## src/rtl/prog_loader.sv

```systemverilog
// Program-memory loader: receives a framed, checksummed byte stream and writes
// the payload into the 4096 x 8 program store, holding the CPU until a good image lands.
module prog_loader #(
  parameter int TIMEOUT = 1023
) (
  input  logic        clk,
  input  logic        reset,
  input  logic        start,
  input  logic        in_valid,
  input  logic [7:0]  in_data,
  output logic        in_ready,
  output logic        mem_we,
  output logic [11:0] mem_addr,
  output logic [7:0]  mem_wdata,
  output logic        cpu_hold,
  output logic        done,
  output logic        error,
  output logic [1:0]  err_code
);

  localparam int TW = (TIMEOUT > 1) ? $clog2(TIMEOUT + 1) : 1;

  localparam logic [1:0] ERR_HEADER  = 2'b01;
  localparam logic [1:0] ERR_CSUM    = 2'b10;
  localparam logic [1:0] ERR_TIMEOUT = 2'b11;

  typedef enum logic [2:0] {
    S_IDLE,
    S_LEN_HI,
    S_LEN_LO,
    S_DATA,
    S_CSUM,
    S_DONE,
    S_ERR
  } state_t;

  state_t        state;
  logic [11:0]   len;
  // The write address doubles as the payload byte count: both start at 0 and
  // advance together on every DATA transfer.
  logic [11:0]   addr_cnt;
  logic [7:0]    sum;
  logic [TW-1:0] timer;

  logic          xfer;
  logic          timed_out;
  logic [7:0]    csum_total;

  assign in_ready   = (state inside {S_LEN_HI, S_LEN_LO, S_DATA, S_CSUM});
  assign xfer       = in_valid && in_ready;
  assign timed_out  = (TIMEOUT != 0) && (timer == TW'(TIMEOUT - 1));
  assign csum_total = sum + in_data;

  // NOTE: every register here uses non-blocking assignment so all state and
  // registered outputs update together from the pre-edge values.
  always_ff @(posedge clk or negedge reset) begin
    if (!reset) begin
      state     <= S_IDLE;
      len       <= '0;
      addr_cnt  <= '0;
      sum       <= '0;
      timer     <= '0;
      mem_we    <= 1'b0;
      mem_addr  <= '0;
      mem_wdata <= '0;
      cpu_hold  <= 1'b1;
      done      <= 1'b0;
      error     <= 1'b0;
      err_code  <= '0;
    end else begin
      mem_we <= 1'b0;
      case (state)
        S_IDLE, S_DONE, S_ERR: begin
          if (start) begin
            state    <= S_LEN_HI;
            addr_cnt <= '0;
            sum      <= '0;
            timer    <= '0;
            err_code <= '0;
            error    <= 1'b0;
            done     <= 1'b0;
            cpu_hold <= 1'b1;
          end
        end

        default: begin
          if (xfer) begin
            timer <= '0;
            case (state)
              S_LEN_HI: begin
                if (in_data[7:4] != 4'h0) begin
                  state    <= S_ERR;
                  error    <= 1'b1;
                  err_code <= ERR_HEADER;
                end else begin
                  len[11:8] <= in_data[3:0];
                  state     <= S_LEN_LO;
                end
              end
              S_LEN_LO: begin
                len[7:0] <= in_data;
                state    <= S_DATA;
              end
              S_DATA: begin
                mem_we    <= 1'b1;
                mem_addr  <= addr_cnt;
                mem_wdata <= in_data;
                sum       <= csum_total;
                addr_cnt  <= addr_cnt + 12'd1;
                if (addr_cnt == len) state <= S_CSUM;
              end
              default: begin
                if (csum_total == 8'h00) begin
                  state    <= S_DONE;
                  done     <= 1'b1;
                  cpu_hold <= 1'b0;
                end else begin
                  state    <= S_ERR;
                  error    <= 1'b1;
                  err_code <= ERR_CSUM;
                end
              end
            endcase
          end else if (timed_out) begin
            state    <= S_ERR;
            error    <= 1'b1;
            err_code <= ERR_TIMEOUT;
          end else begin
            timer <= timer + TW'(1);
          end
        end
      endcase
    end
  end

endmodule
```

## config.mk

```make
export PLATFORM = asap7
export DESIGN_NAME = prog_loader
export DESIGN_NICKNAME = d
export VERILOG_FILES = /design/src/rtl/prog_loader.sv
export SDC_FILE = /design/constraint.sdc
export NUM_CORES = 1
export LEC_CHECK = 0
export ABC_AREA = 1
export BUFFER_PORTS_ARGS = -buffer_cell BUFx2_ASAP7_75t_R
export CELL_PAD_IN_SITES_DETAIL_PLACEMENT = 1
export CELL_PAD_IN_SITES_GLOBAL_PLACEMENT = 1
export CORE_ASPECT_RATIO = 1.1
export CORE_MARGIN = 1.5
export CORE_UTILIZATION = 49
export CORNER = BC
export DETAILED_ROUTE_END_ITERATION = 16
export GPL_ROUTABILITY_DRIVEN = 0
export GPL_TIMING_DRIVEN = 0
export PLACE_DENSITY = 0.87
export SLEW_MARGIN = 20
export SYNTH_ARGS = -nofsm -noshare
export SYNTH_HDL_FRONTEND = slang
export SYNTH_SLANG_ARGS = --single-unit
export TNS_END_PERCENT = 5
```

## constraint.sdc

```tcl
# times in ps, capacitances in fF
create_clock -name clk -period 302 [get_ports clk]
set_clock_uncertainty 10 [all_clocks]
set_input_delay 60.4 -clock clk [delete_from_list [all_inputs] [get_ports clk]]
set_output_delay 60.4 -clock clk [all_outputs]
set_load 2 [all_outputs]
```

==> impl_metrics.yaml <==
finish:
  fillers: 944
  final_common_cell: "INVx1"
  mostFrequentLayoutCells: "INVx1, NOR2x1, DFFASRHQNx1, TIEHIx1, BUFx2"
  drive_gt1_share_pct: 22.0
  antenna_cells: 0
  syn2layout_area_growth_pct: 16.8
  finalNetCount: 612
worst_setup_path:
  critPathBufInv: 2
  critPathArrivalTime_ps: 307
  rr_endpoint: "addr_cnt[0]$_DFFE_PN0P_"
  crit_top_cell: "NOR2x1"
  reg2reg_depth: 9
  timing.rr.start: "state[1]$_DFFE_PN0P_"
  critical_path_class: "reg -> reg"
  path_cells: "INVx3 > NOR2x1 > OR3x1 > NAND2x2 > NOR2x1 > NOR2x1 > INVx1 > NAND2x1 > OA21x2"
  critPathMaxFanout: 9
  worstPathRequired_ps: 327
  startpoint_type: "flip-flop"
  crit_path_top_delay_cell: "DFFASRHQNx1"
  end_kind: "flip-flop"
  cp_top_family: "simple AND/OR/NAND/NOR gates"
  slowest_delay_ps: 56
  r2r_slack_ps: 19
die:
  core_area_sq_um: 129
  die_w_microns: 13.9
  die_area_sq_um: 209
  start_util_pct: 49.8
  die_h_microns: 15.0
  num_rows: 44
  io_pins: 39
pwr:
  power_frac_seq_pct: 30.5
  p_sw_mw: 0.863
  power.internal_mw: 1.08
  clockPowerShare_pct: 13.4
  swShare_pct: 44.5
  ir_drop_mv: 7.44
  power_frac_comb_pct: 56.1
  p_leak_nw: 36.7
  p_per_area_nw_per_um2: 25800
global_route:
  grt_pass1_vias: 4305
  grt_overflow: 0
  grt_use_total_pct: 7.47
  grt_max_degree: 72
  grt_pass1_wl_microns: 2050
synth:
  yosysWarningCount: 1
  synth.avg_cell_area_sq_um: 0.134
  seq_area_frac_synth_pct: 41.9
  synth_cells: 481
  ys_types: 33
  synth-seq-cells: 71
  syn-cell-area_sq_um: 64.3
placement:
  dp_hpwl_microns: 972
  io_buffers: 34
routing:
  m4WireLength_microns: 70
  routedLengthm2_microns: 474
  drtAntennaViolNets: 0
  route.detailed.drc: 0
  vias: 4267
  routed_wl_microns: 1250
  vias_per_cell: 6.17
  dr.pass1.iters: 4
  wl_m3_microns: 675
  drt_iter0_markers: 56
  wl_per_cell_microns: 1.81
timing:
  setup-tns-final_ps: 0
  slew_headroom_pct: 80.4
  rsz0062_at_grt: "false"
  hold_ws_ps: 13.3
  finalMaxSlewViolations: 0
  worst_pin_slew_ps: 62.7
  hold_viol_final: 0
  timing.final.crit_share_pct: 93.6
  fin_crit_ps: 283
  fmax_mhz: 3540
  finalSetupViolations: 0
clock_tree:
  clk_path_buf_depth: 2
  cts_tree: "done"
  cts_root_buf: "BUFx4"
  cts.sinks: 71
  cts_resized: 0
  clk_latency_ps: 48
  cts-buffers-inserted: 9
  htreeDepth: 3
  clk_pin_slew_ps: 19
flow_run:
  max_cap_viol_count: 0
min_path:
  hp-class: "in -> async"
run_status:
  status: "completed"
[per-stage QoR]
stage	area [sq um]	utilization [%]	power (mW)	instances	setup WS, ps
2_1_floorplan	67.3	-	1.51	551	47.0
3_3_place_gp	72.4	56.1	1.67	673	6.84
3_5_place_dp	72.4	56.1	1.69	673	4.97
4_1_cts	74.4	57.7	1.95	689	20.7
5_1_grt	75.1	58.2	2.01	692	10.5
6_report	75.1	58.2	1.94	692	19.3
[logic make-up after synthesis]
group,share of synthesized area (%)
XOR/XNOR,7.49
adder cells (fa/ha/maj),0.318
buffers and inverters,7.60
flip-flops,41.9
AO/OA/AOI/OAI,16.3
other,0.0681
AND/OR/NAND/NOR,26.4
[synthesized netlist by cell type, drive strengths merged]
| cell type | count | share of area [%] |
|---|---|---|
| OAI21 | 18 | 3.3 |
| NAND2 | 47 | 6.7 |
| AO22 | 7 | 1.4 |
| TIEHI | 1 | 0.068 |
| OAI22 | 3 | 0.68 |
| NOR3 | 5 | 1.2 |
| XOR2 | 21 | 5.2 |
| AO32 | 3 | 0.54 |
| NOR2 | 74 | 10 |
| BUF | 14 | 1.6 |
| OR3 | 2 | 0.27 |
| OR5 | 1 | 0.18 |
| AOI21 | 20 | 3.6 |
| OA21 | 8 | 1.3 |
| INV | 87 | 6.0 |
| DFFASRHQN | 71 | 42 |
| AND3 | 13 | 1.8 |
| FA | 1 | 0.32 |
| OR2 | 1 | 0.14 |
| NAND3 | 7 | 1.7 |
| AO21 | 40 | 5.4 |
| OR4 | 1 | 0.16 |
| AND5 | 2 | 0.36 |
| AND2 | 19 | 2.7 |
| AND4 | 6 | 1.0 |
| XNOR2 | 9 | 2.2 |
[registers in the layout (all words and copies together) (netlist names)]
name and count:
done 1, mem_addr 12, len 12, mem_we 1, timer 10, mem_wdata 8
state 3, cpu_hold 1, addr_cnt 12, err_code 2, error 1, sum 8
[what timing repair did]
| item | 4_1_cts | 5_1_grt |
|---|---|---|
| setup buffers | 0 | 0 |
| hold buffers | 0 | 1 |
| hold endpoints to repair | 0 | 4 |
[area by class of cell]
class	instances	area, sq um	area share [%]
flip-flops and latches	71	26.9	35.8
clock inverters	5	0.671	0.893
clock buffers	11	1.33	1.77
repair buffers	37	3.19	4.25
plain buffers	14	1.04	1.38
tie cells	71	3.11	4.14
multi-input cells	308	32.4	43.2
inverters	87	3.85	5.13
well taps	88	2.57	3.42
[power groups by stage]
| stage | combinational (mW) | sequential (mW) | clock, mW |
|---|---|---|---|
| 2_1_floorplan | 0.921 | 0.588 | 0 |
| 3_3_place_gp | 1.07 | 0.598 | 0 |
| 3_5_place_dp | 1.09 | 0.602 | 0 |
| 4_1_cts | 1.09 | 0.593 | 0.262 |
| 5_1_grt | 1.14 | 0.599 | 0.274 |
| 6_report | 1.09 | 0.591 | 0.260 |
[worst max-delay path by stage]
stage,end,startpoint,slack [ps],cells past startpoint
3_5_place_dp,error$_DFFE_PN0P_,in_data[1],5,11
5_1_grt,addr_cnt[0]$_DFFE_PN0P_,state[1]$_DFFE_PN0P_,10,9
4_1_cts,addr_cnt[0]$_DFFE_PN0P_,state[1]$_DFFE_PN0P_,21,9
6_report,addr_cnt[0]$_DFFE_PN0P_,state[1]$_DFFE_PN0P_,19,9
2_1_floorplan,cpu_hold$_DFFE_PN1P_,in_data[1],47,10
3_3_place_gp,error$_DFFE_PN0P_,in_data[1],7,11
[per-layer routing]
| layer | up-vias | GRT usage [%] | share of wire, % |
|---|---|---|---|
| M3 | 171 | 16.5 | 54 |
| M6 | 0 | 0 | 0 |
| M2 | 2390 | 15.6 | 38 |
| M5 | 0 | 1.86 | 2.4 |
| M1 | 1672 | - | - |
| M4 | 34 | 1.93 | 5.6 |
| M7 | - | 0 | 0 |
Note: power is estimated with default switching activity, not from simulation.
